The PDK used here is ASAP7 with modified .lib files: the timing, capacitance and power values were changed, while the .lef, .gds and wire RC files are unchanged. All results below are for the modified .lib, and differ from what the original PDK gives.

[src/rtl/sr_bank_pkg.sv]
// Shared definitions for the SR register bank: conflict-mode encodings and a popcount helper.
package sr_bank_pkg;

  localparam int PRIO_SET    = 0;
  localparam int PRIO_RST    = 1;
  localparam int PRIO_HOLD   = 2;
  localparam int PRIO_TOGGLE = 3;

  typedef logic [1:0] sr_prio_t;

  // Covers any bank up to 32 channels; narrower vectors are zero-extended by the caller.
  function automatic logic [5:0] popcount(input logic [31:0] v);
    logic [5:0] c;
    c = '0;
    for (int i = 0; i < 32; i++) c = c + 6'(v[i]);
    return c;
  endfunction

endpackage

[src/rtl/sr_cell.sv]
// One SR channel: registered q / q_n plus one-cycle change and conflict pulses.
module sr_cell
  import sr_bank_pkg::*;
#(
  parameter sr_prio_t PRIORITY = sr_prio_t'(PRIO_SET)
) (
  input  logic clk,
  input  logic rst_n,
  input  logic en,
  input  logic s,
  input  logic r,
  output logic q,
  output logic q_n,
  output logic changed,
  output logic conflict
);

  logic q_nxt;
  logic conf_nxt;

  always_comb begin
    q_nxt    = q;
    conf_nxt = en & s & r;
    if (en) begin
      unique case ({s, r})
        2'b10: q_nxt = 1'b1;
        2'b01: q_nxt = 1'b0;
        2'b11: begin
          unique case (PRIORITY)
            sr_prio_t'(PRIO_SET):  q_nxt = 1'b1;
            sr_prio_t'(PRIO_RST):  q_nxt = 1'b0;
            sr_prio_t'(PRIO_HOLD): q_nxt = q;
            default:               q_nxt = ~q;
          endcase
        end
        default: q_nxt = q;
      endcase
    end
  end

  // q_n is its own flop so the complement never passes through a gate after q.
  always_ff @(posedge clk or negedge rst_n) begin
    if (!rst_n) begin
      q        <= 1'b0;
      q_n      <= 1'b1;
      changed  <= 1'b0;
      conflict <= 1'b0;
    end else begin
      q        <= q_nxt;
      q_n      <= ~q_nxt;
      changed  <= q_nxt ^ q;
      conflict <= conf_nxt;
    end
  end

endmodule

[src/rtl/sr_register_bank.sv]
// WIDTH-channel SR latch bank with selectable conflict resolution.
// Optional saturating conflict counter enabled by SR_BANK_CONFLICT_CNT_EN.
module sr_register_bank
  import sr_bank_pkg::*;
#(
  parameter int WIDTH    = 8,
  parameter int PRIORITY = 0,
  parameter int CNT_W    = 8
) (
  input  logic             clk,
  input  logic             rst_n,
  input  logic             en,
  input  logic [WIDTH-1:0] s,
  input  logic [WIDTH-1:0] r,
  output logic [WIDTH-1:0] q,
  output logic [WIDTH-1:0] q_n,
  output logic [WIDTH-1:0] changed,
  output logic [WIDTH-1:0] conflict,
  input  logic             cnt_clr,
  output logic [CNT_W-1:0] conflict_cnt
);

  for (genvar i = 0; i < WIDTH; i++) begin : g_cell
    sr_cell #(.PRIORITY(sr_prio_t'(PRIORITY))) u_cell (
      .clk      (clk),
      .rst_n    (rst_n),
      .en       (en),
      .s        (s[i]),
      .r        (r[i]),
      .q        (q[i]),
      .q_n      (q_n[i]),
      .changed  (changed[i]),
      .conflict (conflict[i])
    );
  end

`ifdef SR_BANK_CONFLICT_CNT_EN
  localparam int SUM_W = CNT_W + 6;
  localparam logic [SUM_W-1:0] CNT_MAX = {{6{1'b0}}, {CNT_W{1'b1}}};

  logic [WIDTH-1:0] conf_nxt;
  logic [SUM_W-1:0] sum;
  logic [CNT_W-1:0] cnt_nxt;

  // Same term each cell registers as its conflict pulse, counted one edge early.
  always_comb begin
    conf_nxt = {WIDTH{en}} & s & r;
    sum      = SUM_W'(conflict_cnt) + SUM_W'(popcount(32'(conf_nxt)));
    cnt_nxt  = (sum > CNT_MAX) ? {CNT_W{1'b1}} : sum[CNT_W-1:0];
  end

  always_ff @(posedge clk or negedge rst_n) begin
    if (!rst_n)       conflict_cnt <= '0;
    else if (cnt_clr) conflict_cnt <= '0;
    else              conflict_cnt <= cnt_nxt;
  end
`else
  logic unused_cnt_clr;
  assign unused_cnt_clr = cnt_clr;
  assign conflict_cnt   = '0;
`endif

endmodule

[config.mk]
export PLATFORM = asap7
export DESIGN_NAME = sr_register_bank
export DESIGN_NICKNAME = d
export VERILOG_FILES = /design/src/rtl/sr_bank_pkg.sv /design/src/rtl/sr_cell.sv /design/src/rtl/sr_register_bank.sv
export SDC_FILE = /design/constraint.sdc
export NUM_CORES = 1
export LEC_CHECK = 0
export BC_NLDM_LIB_FILES = /design/modified/asap7sc7p5t_AO_RVT_FF_nldm_211120.lib /design/modified/asap7sc7p5t_INVBUF_RVT_FF_nldm_220122.lib /design/modified/asap7sc7p5t_OA_RVT_FF_nldm_211120.lib /design/modified/asap7sc7p5t_SIMPLE_RVT_FF_nldm_211120.lib /design/modified/asap7sc7p5t_SEQ_RVT_FF_nldm_220123.lib
export BUFFER_PORTS_ARGS = -buffer_cell BUFx3_ASAP7_75t_R
export CORE_ASPECT_RATIO = 1.4
export CORE_MARGIN = 1.5
export CORE_UTILIZATION = 45
export CORNER = BC
export CTS_BUF_LIST = BUFx4_ASAP7_75t_R BUFx8_ASAP7_75t_R
export CTS_CLUSTER_DIAMETER = 20
export DETAILED_ROUTE_END_ITERATION = 16
export GPL_TIMING_DRIVEN = 0
export HOLD_SLACK_MARGIN = 2.0
export PLACE_DENSITY = 0.85
export SYNTH_ARGS = -nofsm -noshare
export SYNTH_HDL_FRONTEND = slang
export SYNTH_HIERARCHICAL = 1
export SYNTH_MINIMUM_KEEP_SIZE = 0
export SYNTH_SLANG_ARGS = --single-unit
[constraint.sdc]
# times in ps, capacitances in fF
create_clock -name clk -period 200 [get_ports clk]
set_clock_uncertainty 5 [all_clocks]
set_input_delay 0 -clock clk [delete_from_list [all_inputs] [get_ports clk]]
set_output_delay 0 -clock clk [all_outputs]
set_load 3 [all_outputs]
[asap7_excerpts/config.mk]
# Some lines of asap7/config.mk
# The design's config.mk overrides what is set with ?=.
export DONT_USE_CELLS          = *x1p*_ASAP7* *xp*_ASAP7*
export DONT_USE_CELLS          += SDF* ICG*
export IO_PLACER_H             ?= M4
export IO_PLACER_V             ?= M5
export PLACE_DENSITY ?= 0.60
export MIN_ROUTING_LAYER       ?= M2
export MIN_CLK_ROUTING_LAYER   ?= M4
export MAX_ROUTING_LAYER       ?= M7
[asap7_excerpts/tech.lef]
# Some lines of asap7/lef/asap7_tech_1x_201209.lef
LAYER M1
  TYPE ROUTING ;
  DIRECTION VERTICAL ;
  PITCH 0.036 ;
  WIDTH 0.018 ;
END M1
LAYER M2
  TYPE ROUTING ;
  DIRECTION HORIZONTAL ;
  WIDTH 0.018 ;
  PITCH 0.045 0.036 ;
END M2
LAYER M3
  TYPE ROUTING ;
  DIRECTION VERTICAL ;
  PITCH 0.036 ;
  WIDTH 0.018 ;
END M3
LAYER M4
  TYPE ROUTING ;
  DIRECTION HORIZONTAL ;
  PITCH 0.048 ;
  WIDTH 0.024 ;
END M4
LAYER M5
  TYPE ROUTING ;
  DIRECTION VERTICAL ;
  PITCH 0.048 ;
  WIDTH 0.024 ;
END M5
LAYER M6
  TYPE ROUTING ;
  DIRECTION HORIZONTAL ;
  PITCH 0.064 ;
  WIDTH 0.032 ;
END M6
LAYER M7
  TYPE ROUTING ;
  DIRECTION VERTICAL ;
  PITCH 0.064 ;
  WIDTH 0.032 ;
  TYPE ROUTING ;
  DIRECTION VERTICAL ;
END M7
# Some lines of asap7/lef/asap7sc7p5t_28_R_1x_220121a.lef
SITE asap7sc7p5t
  CLASS CORE ;
  SIZE 0.054 BY 0.270 ;
END asap7sc7p5t
[asap7_excerpts/setRC.tcl]
# Some lines of asap7/setRC.tcl
# Resistance in kohm and capacitance in fF, per um of wire. Final timing uses extracted values instead.
set_layer_rc -layer M2 -resistance 4.62311E-02 -capacitance 1.84542E-01
set_layer_rc -layer M3 -resistance 3.63251E-02 -capacitance 1.53955E-01
set_layer_rc -layer M4 -resistance 2.03083E-02 -capacitance 1.89434E-01
set_layer_rc -layer M5 -resistance 1.93005E-02 -capacitance 1.71593E-01
set_layer_rc -layer M6 -resistance 1.18619E-02 -capacitance 1.76146E-01
set_layer_rc -layer M7 -resistance 1.25311E-02 -capacitance 1.47030E-01
set_wire_rc -signal -resistance 3.23151E-02 -capacitance 1.73323E-01
set_wire_rc -clock -resistance 5.13971E-02 -capacitance 1.44549E-01
[asap7_excerpts/modified/cells.lib]
/* modified .lib: these are not the original PDK's values */
/* An excerpt, not the whole library; the values are the modified ones that the flow read. Cells:
   for some kinds of gate, the type with the most total area after synthesis of run 1. Some cells of
   the worst setup path after layout of run 1 are included. Some of that path's arcs have their
   delay table, with only the index points near the path's slews and loads. The other tables are
   samples, cut to their first index points. Units and nominal conditions, the same in each file,
   are given once. Everything else is left out. */
/* /design/modified/asap7sc7p5t_AO_RVT_FF_nldm_211120.lib (modified) */
library (asap7sc7p5t_AO_RVT_FF_nldm_211120) {
  delay_model : table_lookup;
  capacitive_load_unit (1,ff);
  leakage_power_unit : "1pW";
  time_unit : "1ps";
  voltage_unit : "1V";
  input_threshold_pct_fall : 50;
  input_threshold_pct_rise : 50;
  nom_voltage : 0.77;
  output_threshold_pct_fall : 50;
  output_threshold_pct_rise : 50;
  slew_lower_threshold_pct_fall : 10;
  slew_lower_threshold_pct_rise : 10;
  slew_upper_threshold_pct_fall : 90;
  slew_upper_threshold_pct_rise : 90;
  lu_table_template (delay_template_7x7_x1) {
    variable_1 : input_net_transition;
    variable_2 : total_output_net_capacitance;
  }
  cell (AO21x2_ASAP7_75t_R) {
    area : 0.10206;
    leakage_power () {
      value : 58.962;
    }
    pin (Y) {
      direction : output;
      function : "(A1 * A2) + (B)";
      max_capacitance : 92.16;
      timing () {
        related_pin : "A1";
        timing_sense : positive_unate;
        timing_type : combinational;
        cell_rise (delay_template_7x7_x1) {
          index_1 ("5, 10");
          index_2 ("1.44, 2.88, 5.76");
          values ( \
            "14.9808, 17.5119, 21.8727", \
            "15.9073, 18.4379, 22.793" \
          );
        }
      }
    }
    pin (A1) {
      direction : input;
      capacitance : 0.656813;
      rise_capacitance : 0.656813;
      fall_capacitance : 0.649681;
    }
    pin (A2) {
      direction : input;
      capacitance : 0.673691;
      rise_capacitance : 0.673611;
      fall_capacitance : 0.673691;
    }
    pin (B) {
      direction : input;
      capacitance : 0.67396;
      rise_capacitance : 0.666333;
      fall_capacitance : 0.67396;
    }
  }
}
/* /design/modified/asap7sc7p5t_INVBUF_RVT_FF_nldm_220122.lib (modified) */
library (asap7sc7p5t_INVBUF_RVT_FF_nldm_211120) {
  lu_table_template (delay_template_7x7_x1) {
    variable_1 : input_net_transition;
    variable_2 : total_output_net_capacitance;
  }
  power_lut_template (power_template_7x7_x1) {
    variable_1 : input_transition_time;
    variable_2 : total_output_net_capacitance;
  }
  cell (BUFx2_ASAP7_75t_R) {
    area : 0.0729;
    leakage_power () {
      value : 67.8433;
    }
    pin (Y) {
      direction : output;
      function : "A";
      max_capacitance : 92.16;
    }
    pin (A) {
      direction : input;
      capacitance : 0.657828;
      rise_capacitance : 0.657828;
      fall_capacitance : 0.657445;
    }
  }
  cell (BUFx3_ASAP7_75t_R) {
    area : 0.08748;
    pin (Y) {
      direction : output;
      function : "A";
      max_capacitance : 92.16;
      timing () {
        related_pin : "A";
        timing_sense : positive_unate;
        timing_type : combinational;
        cell_rise (delay_template_7x7_x1) {
          index_1 ("10, 20, 40");
          index_2 ("2.88, 5.76");
          values ( \
            "13.0043, 15.5447", \
            "15.3956, 17.9471", \
            "18.5931, 21.1732" \
          );
        }
      }
    }
    pin (A) {
      direction : input;
      capacitance : 0.790605;
      rise_capacitance : 0.790437;
      fall_capacitance : 0.790605;
    }
  }
  cell (INVx1_ASAP7_75t_R) {
    area : 0.04374;
    leakage_power () {
      value : 28.7023;
    }
    pin (Y) {
      direction : output;
      function : "!A";
      max_capacitance : 46.08;
      timing () {
        related_pin : "A";
        timing_sense : negative_unate;
        timing_type : combinational;
        cell_rise (delay_template_7x7_x1) {
          index_1 ("40, 80");
          index_2 ("0.72, 1.44");
          values ( \
            "14.4782, 19.2327", \
            "19.4599, 25.9877" \
          );
        }
      }
      internal_power () {
        related_pin : "A";
        rise_power (power_template_7x7_x1) {
          index_1 ("5, 10, 20");
          index_2 ("0.72, 1.44, 2.88");
          values ( \
            "0.195142, 0.200979, 0.205768", \
            "0.187889, 0.191401, 0.194956", \
            "0.190422, 0.191795, 0.19294" \
          );
        }
      }
    }
    pin (A) {
      direction : input;
      capacitance : 0.861482;
      rise_capacitance : 0.861434;
      fall_capacitance : 0.861482;
    }
  }
}
/* /design/modified/asap7sc7p5t_OA_RVT_FF_nldm_211120.lib (modified) */
library (asap7sc7p5t_OA_RVT_FF_nldm_211120) {
  lu_table_template (delay_template_7x7_x1) {
    variable_1 : input_net_transition;
    variable_2 : total_output_net_capacitance;
  }
  cell (OAI21x1_ASAP7_75t_R) {
    area : 0.11664;
    leakage_power () {
      value : 56.7763;
    }
    pin (Y) {
      direction : output;
      function : "(!A1 * !A2) + (!B)";
      max_capacitance : 46.08;
      timing () {
        related_pin : "A1";
        timing_sense : negative_unate;
        timing_type : combinational;
        cell_rise (delay_template_7x7_x1) {
          index_1 ("5, 10, 20");
          index_2 ("0.72, 1.44, 2.88");
          values ( \
            "7.01417, 8.77684, 12.1872", \
            "8.39916, 10.1342, 13.555", \
            "10.7105, 12.8565, 16.5209" \
          );
        }
      }
    }
    pin (A1) {
      direction : input;
      capacitance : 1.4127;
      rise_capacitance : 1.4127;
      fall_capacitance : 1.39641;
    }
    pin (A2) {
      direction : input;
      capacitance : 1.22997;
      rise_capacitance : 1.22848;
      fall_capacitance : 1.22997;
    }
    pin (B) {
      direction : input;
      capacitance : 1.57193;
      rise_capacitance : 1.57123;
      fall_capacitance : 1.57193;
    }
  }
}
/* /design/modified/asap7sc7p5t_SIMPLE_RVT_FF_nldm_211120.lib (modified) */
library (asap7sc7p5t_SIMPLE_RVT_FF_nldm_250407) {
  lu_table_template (delay_template_7x7) {
    variable_1 : input_net_transition;
    variable_2 : total_output_net_capacitance;
  }
  power_lut_template (power_template_7x7) {
    variable_1 : input_transition_time;
    variable_2 : total_output_net_capacitance;
  }
  cell (AND3x1_ASAP7_75t_R) {
    area : 0.08748;
    cell_leakage_power : 34.8204;
    leakage_power () {
      value : 34.8204;
    }
    pin (Y) {
      direction : output;
      function : "(A * B * C)";
      max_capacitance : 46.08;
      timing () {
        related_pin : "A";
        timing_sense : positive_unate;
        timing_type : combinational;
        cell_rise (delay_template_7x7) {
          index_1 ("5, 10, 20");
          index_2 ("0.72, 1.44");
          values ( \
            "13.3086, 15.4715", \
            "14.3695, 16.5205", \
            "16.4727, 18.6349" \
          );
        }
      }
      internal_power () {
        related_pin : "C";
        rise_power (power_template_7x7) {
          index_1 ("5, 10, 20");
          index_2 ("0.72, 1.44");
          values ( \
            "0.528702, 0.54306", \
            "0.513113, 0.527316", \
            "0.498648, 0.50794" \
          );
        }
      }
    }
    pin (A) {
      direction : input;
      capacitance : 0.97345;
      rise_capacitance : 0.972109;
      fall_capacitance : 0.97345;
    }
    pin (B) {
      direction : input;
      capacitance : 0.912546;
      rise_capacitance : 0.912546;
      fall_capacitance : 0.895901;
    }
    pin (C) {
      direction : input;
      capacitance : 0.961671;
      rise_capacitance : 0.961671;
      fall_capacitance : 0.943882;
    }
  }
  cell (NAND2x2_ASAP7_75t_R) {
    area : 0.1458;
    cell_leakage_power : 74.484;
    leakage_power () {
      value : 74.484;
    }
    pin (Y) {
      direction : output;
      function : "(!A) + (!B)";
      max_capacitance : 92.16;
      timing () {
        related_pin : "A";
        timing_sense : negative_unate;
        timing_type : combinational;
        cell_rise (delay_template_7x7) {
          index_1 ("5, 10");
          index_2 ("1.44, 2.88, 5.76");
          values ( \
            "10.1669, 12.8302, 17.9999", \
            "12.3402, 15.0196, 20.2223" \
          );
        }
      }
    }
    pin (A) {
      direction : input;
      capacitance : 2.35098;
      rise_capacitance : 2.35098;
      fall_capacitance : 2.28053;
    }
    pin (B) {
      direction : input;
      capacitance : 2.48837;
      rise_capacitance : 2.4841;
      fall_capacitance : 2.48837;
    }
  }
  cell (NOR2x1_ASAP7_75t_R) {
    area : 0.08748;
    cell_leakage_power : 27.5237;
    leakage_power () {
      value : 27.5237;
    }
    pin (Y) {
      direction : output;
      function : "(!A * !B)";
      max_capacitance : 46.08;
      timing () {
        related_pin : "A";
        timing_sense : negative_unate;
        timing_type : combinational;
        cell_rise (delay_template_7x7) {
          index_1 ("5, 10, 20");
          index_2 ("0.72, 1.44, 2.88");
          values ( \
            "8.44325, 10.794, 15.3917", \
            "9.95984, 12.3856, 17.0063", \
            "11.9137, 14.8059, 19.9403" \
          );
        }
      }
    }
    pin (A) {
      direction : input;
      capacitance : 1.59058;
      rise_capacitance : 1.53702;
      fall_capacitance : 1.59058;
    }
    pin (B) {
      direction : input;
      capacitance : 1.61212;
      rise_capacitance : 1.61212;
      fall_capacitance : 1.60926;
    }
  }
  cell (TIEHIx1_ASAP7_75t_R) {
    area : 0.04374;
    cell_leakage_power : 0.441071;
    leakage_power () {
      value : 0.441071;
    }
    pin (H) {
      direction : output;
      function : "1";
    }
  }
}
/* /design/modified/asap7sc7p5t_SEQ_RVT_FF_nldm_220123.lib (modified) */
library (asap7sc7p5t_SEQ_RVT_FF_nldm_220123) {
  lu_table_template (delay_template_7x7) {
    variable_1 : input_net_transition;
    variable_2 : total_output_net_capacitance;
  }
  power_lut_template (passive_power_template_7x1) {
    variable_1 : input_transition_time;
  }
  cell (DFFASRHQNx1_ASAP7_75t_R) {
    area : 0.37908;
    leakage_power () {
      value : 104.869;
    }
    pin (QN) {
      direction : output;
      function : "IQN";
      max_capacitance : 46.08;
      timing () {
        related_pin : "CLK";
        timing_sense : non_unate;
        timing_type : rising_edge;
        cell_fall (delay_template_7x7) {
          index_1 ("10, 20");
          index_2 ("5.76, 11.52");
          values ( \
            "76.4609, 96.9673", \
            "80.1636, 100.667" \
          );
        }
      }
    }
    pin (CLK) {
      direction : input;
      capacitance : 0.508184;
      rise_capacitance : 0.508184;
      fall_capacitance : 0.507988;
      internal_power () {
        when : "(!D * !RESETN * !SETN * !QN)";
        rise_power (passive_power_template_7x1) {
          index_1 ("5, 10, 20");
          values ( \
            "0.26091, 0.257135, 0.253478" \
          );
        }
      }
    }
    pin (D) {
      direction : input;
      capacitance : 0.629663;
      rise_capacitance : 0.629663;
      fall_capacitance : 0.626716;
    }
    pin (RESETN) {
      direction : input;
      capacitance : 0.810938;
      rise_capacitance : 0.810938;
      fall_capacitance : 0.808306;
    }
    pin (SETN) {
      direction : input;
      capacitance : 1.1761;
      rise_capacitance : 1.17373;
      fall_capacitance : 1.1761;
    }
    ff (IQN,IQNN) {
      clear : "!SETN";
      clocked_on : "CLK";
      next_state : "!D";
      preset : "!RESETN";
    }
  }
}
# results with the modified .lib
======== Cells and area after synthesis of run 1, for the excerpt's cell types ========
instances and area
  cell                          number  area (um2)
  DFFASRHQNx1                   32      12.131
  AND3x1                        16      1.400
  INVx1                         32      1.400
  NAND2x2                       8       1.166
  OAI21x1                       8       0.933
  AO21x2                        8       0.816
  NOR2x1                        8       0.700
  BUFx2                         8       0.583
  TIEHIx1                       8       0.350
  types not in the excerpt (3)  17      1.560
  all cells                     145     21.039

======== Slew, load and delay along the final worst setup path of run 1 ========
With extracted wires. A load is pins plus wire; the timer also models wire resistance, so a delay can differ from the table's value at that load.
launch
  path kind ............................... register to output
  launch clock arrival .................... 34.8 ps
arc by arc
  cell         timing arc  edge in and out  wire delay to the input (ps)  input slew (ps)  load (fF)  arc delay (ps)
  DFFASRHQNx1  CLK to QN   rise to fall     0.0                           12.6             5.96       77.8
  INVx1        A to Y      fall to rise     0.6                           56.4             1.07       19.2
  BUFx3        A to Y      rise to rise     0.1                           23.1             3.18       16.1
at the end point
  data arrival time ....................... 148.8 ps
  data required time ...................... 195.0 ps
  path slack .............................. 46.2 ps

# results with the modified .lib
==> results of run 1 <==
## metrics by stage
step	hold slack [ps]	util (%)
after floorplan	-39.0	-
after global placement	-5.15	63.5
after detailed placement	-4.84	63.5
after CTS	2.31	77.5
after global routing	3.54	77.5
final	3.10	77.5
## cell type report
cell class | count | area [um2]
Buffer | 8 | 0.583
Clock buffer | 6 | 0.612
Clock inverter | 1 | 0.0583
Fill cell | 202 | 10.1
Inverter | 32 | 1.40
Multi-Input combinational cell | 64 | 6.53
Sequential cell | 32 | 12.1
Tap cell | 58 | 1.69
Tie cell | 40 | 1.75
Timing Repair Buffer | 127 | 9.99
## flip-flops by register name, summed over array words and instances (netlist names)
register / count
g_cell.u_cell/q_n: 8
g_cell.u_cell/q: 8
g_cell.u_cell/conflict: 8
g_cell.u_cell/changed: 8
## critical path, stage by stage, from the launching register on
cell and delay (ps):
DFFASRHQNx1 78, INVx1 19, BUFx3 16
## how the worst max path moves through the flow
| stage | depth (start not counted) | to | slack (ps) | from |
|---|---|---|---|---|
| after CTS | 2 | q[6] | 47 | g_cell[6].u_cell/q$_DFF_PN0_ |
| after detailed placement | 2 | g_cell[7].u_cell/changed$_DFF_PN0_ | 67 | g_cell[7].u_cell/q$_DFF_PN0_ |
| after floorplan | 2 | g_cell[0].u_cell/changed$_DFF_PN0_ | 73 | g_cell[0].u_cell/q$_DFF_PN0_ |
| final | 2 | q[2] | 46 | g_cell[2].u_cell/q$_DFF_PN0_ |
| after global routing | 2 | q[2] | 40 | g_cell[2].u_cell/q$_DFF_PN0_ |
| after global placement | 2 | g_cell[6].u_cell/changed$_DFF_PN0_ | 69 | g_cell[6].u_cell/q$_DFF_PN0_ |
## layout by cell type (no fill, tap or decap), drive strengths merged
cell,Yosys,routed
TIEHI,8,32
OAI21,8,8
BUF,8,141
AND2,8,8
NAND2,8,8
AO21,8,8
INV,32,33
OA21,8,8
NOR2,8,8
TIELO,1,8
AND3,16,16
DFFASRHQN,32,32
## where the power goes
part           switching (mW)  internal, mW  leakage [nW]  total [mW]
Sequential             0.0210         0.160          1.98       0.181
Clock                  0.0769        0.0822         0.385       0.159
Combinational          0.0901         0.109          9.19       0.199
## metal layers
layer	GRT usage [%]	wire length (um)	up-vias	share of wire (%)
M7	0	0	-	0
M6	0	0	0	0
M5	3.03	26	0	5.9
M4	2.40	37	33	8.5
M3	13.7	237	102	54
M2	10.2	136	868	31
M1	-	-	714	-
## cell families (layout without fill, tap and decap cells)
kind of cell	Yosys count	count (layout)	synth area share, %
compound gates	24	24	12.2
buf+inv	40	174	9.42
flops	32	32	57.7
other cells	9	40	1.87
simple gates	40	40	18.8
## repair_timing
action,in CTS,in global routing
hold endpoints to repair,64,0
endpoints found under the setup margin,0,0
hold buffers,77,0
==> flow_summary.yaml, run 1 <==
yosys:
  async_flop_share_pct: 100
  synth_top_cell_by_area: "DFFASRHQNx1"
  synthDistinctLibCells: 12
  yosys_most_used_dff: "DFFASRHQNx1"
  synth_commonest_cells: "32 x DFFASRHQNx1, 32 x INVx1, 16 x AND3x1"
  synth.cell_area_um2: 21.0
  synth_area_leaders: "DFFASRHQNx1 58%, AND3x1 6.7%, INVx1 6.7%"
  syn_inst: 145
  ys_warn_count: 40
  synth.avg_cell_area_um2: 0.145
  yosys.area.top_type_share_pct: 57.7
  synth-seq-cells: 32
  seq_area_frac_synth_pct: 57.7
placed_design:
  dpl_cell_area_um2: 28.5
  gp_congestion: 0.521
  numPortBuffers: 50
  post-place-cells: 284
  dpl.hpwl_um: 298
  place_worst_setup_slack_ps: 67.0
die:
  core-area_um2: 44.8
  dieArea_um2: 97.3
  initial_core_util_pct: 46.9
  row_count: 29
  die_w_um: 8.78
  die_h_um: 11.1
  io_pins: 60
global_route:
  grt_pass1_vias: 1784
  grt_pass1_wl_um: 758
  grt_use_total_pct: 6.05
  overflow: 0
  grt_start_max_net_pins: 33
detailed_routing:
  num_vias: 1717
  viasPerCell: 4.67
  remaining_drc_errors: 0
  drtIter0Drc: 18
  firstDrtPassIters: 3
  wire_per_inst_um: 1.19
  drt_wl_total_um: 437
  detail-route-antenna-nets: 0
critical_path:
  worstSetupStartpointType: "flop"
  rr_worst_depth: 2
  crit_fanout: 5
  r2r_slack_ps: 65
  cp_data_arrival_time_ps: 149
  endpoint_kind: "output pin"
  r2r-start: "g_cell[6].u_cell/q$_DFF_PN0_"
  worstPathRequired_ps: 195
  r2r_end: "g_cell[6].u_cell/changed$_DFF_PN0_"
  crit_type: "flop to output pin"
sta:
  fin_ws_ps: 46.2
  slew_headroom_pct: 64.1
  rsz0062_at_grt: "false"
  fin_crit_sh_pct: 76.9
  worst_slew_pin_slew_ps: 115
  tns_ps: 0
  min_period_ps: 154
  slew_violations: 0
  fmax_mhz: 6500
  final_hold_viol_count: 0
  setup_violations: 0
min_path:
  hold_path_class: "input pin to asynchronous set/reset pin"
pwr:
  ir_drop_v: 0.00820
  totalPowerFinal_uw: 539
  leakagePower_nw: 11.6
  p_per_area_nw_per_um2: 15500
clocking:
  cts_resized: 0
  htreeDepth: 2
  path_clk_slew_ps: 13
  clockBufferDepth: 2
  root_buffer: "BUFx4"
  cts_setup_buffers: 0
  cts.sinks: 32
  cts_tree: "built"
  cts_made_buffers: 5
  clkLatencyLatePin_ps: 35
flow_run:
  drv_cap: 0
cells_and_area:
  stdcell_area_um2: 34.7
  drive_above_1_share_pct: 56.1
  finalNonFillerCells: 368
  area_delta_synth_final_pct: 65.1
  fin_nets: 330
  diodes: 0
run_status:
  status: "finished clean"
No activity file was read; power rests on OpenSTA's default activity.
==> run 2: changes to the inputs <==
Clock period 200 ps to 150 ps, I/O delays scaled along.
# results with the modified .lib
==> flow_summary.yaml, run 2 (synthesis results as in run 1) <==
die:
  die_h_um: 11.1
  row_count: 29
  io_pins: 60
  die_w_um: 8.78
  initial_core_util_pct: 46.9
  core-area_um2: 44.8
  dieArea_um2: 97.3
detailed_routing:
  num_vias: 1762
  m2Wirelength_um: 143
  detail-route-antenna-nets: 0
  viasPerCell: 4.69
  firstDrtPassIters: 2
  wire_per_inst_um: 1.21
  drtIter0Drc: 17
  wl_m3_um: 245
  m4_length_um: 39
  drt_wl_total_um: 454
  remaining_drc_errors: 0
sta:
  min_period_ps: 129
  setup_violations: 0
  slew_violations: 0
  fin_ws_ps: 20.5
  fin_crit_sh_pct: 86.3
  final_hold_viol_count: 0
  tns_ps: 0
  worst_slew_pin_slew_ps: 107
  fmax_mhz: 7720
  rsz0062_at_grt: "false"
  slew_headroom_pct: 66.4
critical_path:
  endpoint_kind: "flop"
  crit_type: "flop to flop"
  cp_data_arrival_time_ps: 144
  rr_worst_depth: 3
  worstPathRequired_ps: 164
  crit_fanout: 4
  worstSetupStartpointType: "flop"
placed_design:
  numPortBuffers: 50
  place_worst_setup_slack_ps: 17.0
  gp_congestion: 0.521
  dpl.hpwl_um: 298
  dpl_cell_area_um2: 28.5
clocking:
  cts_tree: "built"
  cts.sinks: 32
  path_clk_slew_ps: 13
  clockBufferDepth: 2
  root_buffer: "BUFx4"
  clkLatencyLatePin_ps: 35
  cts_made_buffers: 5
  htreeDepth: 2
  cts_resized: 0
cells_and_area:
  fin_nets: 338
  stdcell_area_um2: 35.4
  area_delta_synth_final_pct: 68.5
  layout_commonest_cell: "BUFx2"
  diodes: 0
  final_cell_mix: "85 x BUFx2, 58 x BUFx3, 32 x INVx1, 32 x DFFASRHQNx1, 32 x TIEHIx1"
  drive_above_1_share_pct: 57.2
  fillers: 203
flow_run:
  drv_cap: 0
global_route:
  grt_pass1_vias: 1815
  grt_pass1_wl_um: 783
  grt_start_max_net_pins: 33
  overflow: 0
  grt_use_total_pct: 6.26
min_path:
  hold_path_class: "input pin to asynchronous set/reset pin"
pwr:
  leakagePower_nw: 11.9
  p_per_area_nw_per_um2: 20800
  ir_drop_v: 0.0102
run_status:
  status: "finished clean"
[run 2: cell types whose count changed in the layout (fill, tap and decap cells not counted), sizes merged]
| cell | previous run | this run |
|---|---|---|
| BUF | 141 | 149 |
[run 2: area by class of cell]
class                      count  area, um2  share of cell area [%]
buffer                         8      0.583                    1.65
inverter                      32       1.40                    3.95
clock buffer                   6      0.612                    1.73
sequential                    32       12.1                    34.2
clock inverter                 1     0.0583                   0.165
timing repair buffer         135       10.7                    30.2
multi-input combinational     64       6.53                    18.4
tap                           58       1.69                    4.77
tie                           40       1.75                    4.94
[run 2: path summary, 6_finish.rpt]
kind                                                   start                             endpoint  slack [ps]
worst max-delay path            g_cell[1].u_cell/q$_DFF_PN0_   g_cell[1].u_cell/changed$_DFF_PN0_          21
min in group clk                                        r[6]  g_cell[6].u_cell/conflict$_DFF_PN0_           4
worst min register to register  g_cell[5].u_cell/q$_DFF_PN0_       g_cell[5].u_cell/q_n$_DFF_PN1_          67
max in group asynchronous                              rst_n       g_cell[1].u_cell/q_n$_DFF_PN1_          80
worst max register to register  g_cell[1].u_cell/q$_DFF_PN0_   g_cell[1].u_cell/changed$_DFF_PN0_          21
worst min-delay path                                   rst_n   g_cell[6].u_cell/changed$_DFF_PN0_           3
[run 2: metrics by stage]
stage / utilization [%] / total power [mW] / std cells / hold WS (ps)
6_report: 79.1 / 0.736 / 376 / 3.16
5_1_grt: 79.1 / 0.761 / 376 / 3.73
4_1_cts: 79.1 / 0.736 / 376 / 2.31
3_5_place_dp: 63.5 / 0.456 / 284 / -4.84
3_3_place_gp: 63.5 / 0.454 / 284 / -5.15
2_1_floorplan: - / 0.358 / 176 / -39.0
[run 2: routing by layer]
metal	up-vias	global-route usage, %	share of wire [%]
M7	-	0	0
M6	0	0	0
M5	0	3.03	5.5
M4	33	2.27	8.6
M3	110	14.2	54
M2	889	10.8	31
M1	730	-	-
[run 2: power breakdown]
part / switching, mW / total [mW] / internal (mW)
clock network: 0.103 / 0.213 / 0.110
logic: 0.138 / 0.296 / 0.158
registers: 0.0136 / 0.227 / 0.213
total: 0.255 / 0.736 / 0.481
[run 2: what timing repair did]
| item | CTS | global route |
|---|---|---|
| hold buffers | 77 | 0 |
| hold endpoints to repair | 64 | 0 |
| setup buffers | 8 | 0 |
| endpoints found under the setup margin | 8 | 0 |
[run 2: worst max-delay path: stages, from the launching register on]
cell         delay (ps)
DFFASRHQNx1          60
BUFx3                20
NOR2x1               11
AO21x2               17
==> run 3: changes to the inputs <==
Settings changed: CORE_UTILIZATION 45 to 29, PLACE_DENSITY 0.85 to 0.64.
# results with the modified .lib
==> flow_summary.yaml, run 3 (synthesis results as in run 1) <==
die:
  die_h_um: 13.1
  die_w_um: 10.2
  row_count: 36
  dieArea_um2: 133
  io_pins: 60
  initial_core_util_pct: 30.1
  core-area_um2: 69.8
sta:
  final_hold_viol_count: 0
  tns_ps: 0
  rsz0062_at_grt: "false"
  min_period_ps: 138
  fin_ws_ps: 12.4
  worst_slew_pin_slew_ps: 98.6
  slew_violations: 0
  fin_crit_sh_pct: 91.7
  slew_headroom_pct: 69.2
  fmax_mhz: 7270
  setup_violations: 0
  hold_slack_ps: 0.921
pwr:
  p_per_area_nw_per_um2: 21700
  ir_drop_v: 0.00617
  totalPowerFinal_uw: 791
  leakagePower_nw: 12.2
clocking:
  cts_tree: "built"
  htreeDepth: 2
  cts_resized: 0
  path_clk_slew_ps: 14
  clockBufferDepth: 2
  clkLatencyLatePin_ps: 35
  root_buffer: "BUFx4"
  cts_made_buffers: 5
  cts.sinks: 32
cells_and_area:
  final_cell_mix: "89 x BUFx2, 58 x BUFx3, 32 x INVx1, 32 x DFFASRHQNx1, 32 x TIEHIx1"
  drive_above_1_share_pct: 57.9
  layout_commonest_cell: "BUFx2"
  stdcell_area_um2: 36.4
  diodes: 0
  area_delta_synth_final_pct: 72.8
  fin_nets: 342
detailed_routing:
  num_vias: 1746
  drtIter0Drc: 36
  detail-route-antenna-nets: 0
  drt_wl_total_um: 454
  viasPerCell: 4.42
  remaining_drc_errors: 0
  wire_per_inst_um: 1.15
  firstDrtPassIters: 4
critical_path:
  endpoint_kind: "flop"
  crit_type: "flop to flop"
  worstPathRequired_ps: 165
  worstSetupStartpointType: "flop"
  crit_fanout: 4
  cp_data_arrival_time_ps: 153
placed_design:
  dpl.hpwl_um: 298
  numPortBuffers: 50
  gp_congestion: 0.538
  place_worst_setup_slack_ps: 18.6
  dpl_cell_area_um2: 28.9
global_route:
  grt_pass1_wl_um: 774
  grt_pass1_vias: 1864
  grt_start_max_net_pins: 33
  overflow: 0
  grt_use_total_pct: 4.60
run_status:
  status: "finished clean"
min_path:
  hold_path_class: "input pin to asynchronous set/reset pin"
flow_run:
  drv_cap: 0
[run 3: cell count changes in the layout (fill, tap and decap cells not counted)]
cell / change
BUFx2: +4
BUFx4: +1
BUFx8: +1
INVx2: -1
[run 3: where the power goes]
group / switching (mW) / internal, mW
combinational: 0.138 / 0.160
clock: 0.109 / 0.158
sequential: 0.0136 / 0.213
total: 0.260 / 0.531
[run 3: stage by stage]
stage / std cells / util, %
4_1_cts: 395 / 52.1
6_report: 395 / 52.1
5_1_grt: 395 / 52.1
3_5_place_dp: 298 / 41.4
2_1_floorplan: 176 / -
3_3_place_gp: 298 / 41.4
[run 3: layout make-up]
type	instances	area, um2
inverter	32	1.40
tie	40	1.75
multi-input combinational	64	6.53
sequential	32	12.1
clock buffer	8	0.889
timing repair buffer	139	11.0
buffer	8	0.583
fill	358	33.4
tap	72	2.10
[run 3: metal layers]
metal / global-route usage, % / routed length [um] / part of all wire (%)
M2: 7.03 / 134 / 30
M3: 10.2 / 236 / 52
M4: 2.68 / 48 / 11
M5: 2.47 / 34 / 7.5
M6: 0 / 0 / 0
M7: 0 / 0 / 0
[run 3: worst max-delay path: stages (launching register included)]
cell and delay (ps):
DFFASRHQNx1 60, BUFx3 20, NOR2x1 10, AO21x2 16, BUFx2 11
[run 3: worst paths after layout]
kind | startpoint | endpoint | slack, ps | cells past startpoint
max in group asynchronous | rst_n | g_cell[0].u_cell/q_n$_DFF_PN1_ | 78 | 5
min in group clk | r[7] | g_cell[7].u_cell/conflict$_DFF_PN0_ | 3 | 6
setup reg to reg | g_cell[1].u_cell/q$_DFF_PN0_ | g_cell[1].u_cell/changed$_DFF_PN0_ | 12 | 4
hold reg to reg | g_cell[4].u_cell/q$_DFF_PN0_ | g_cell[4].u_cell/q_n$_DFF_PN1_ | 66 | 2
setup / recovery | g_cell[1].u_cell/q$_DFF_PN0_ | g_cell[1].u_cell/changed$_DFF_PN0_ | 12 | 4
hold / removal | rst_n | g_cell[6].u_cell/q$_DFF_PN0_ | 0.9 | 5
[run 3: timing repair]
action,CTS,global route
setup buffers,8,0
hold buffers,81,0
endpoints found under the hold margin,64,0
setup endpoints to repair,8,0
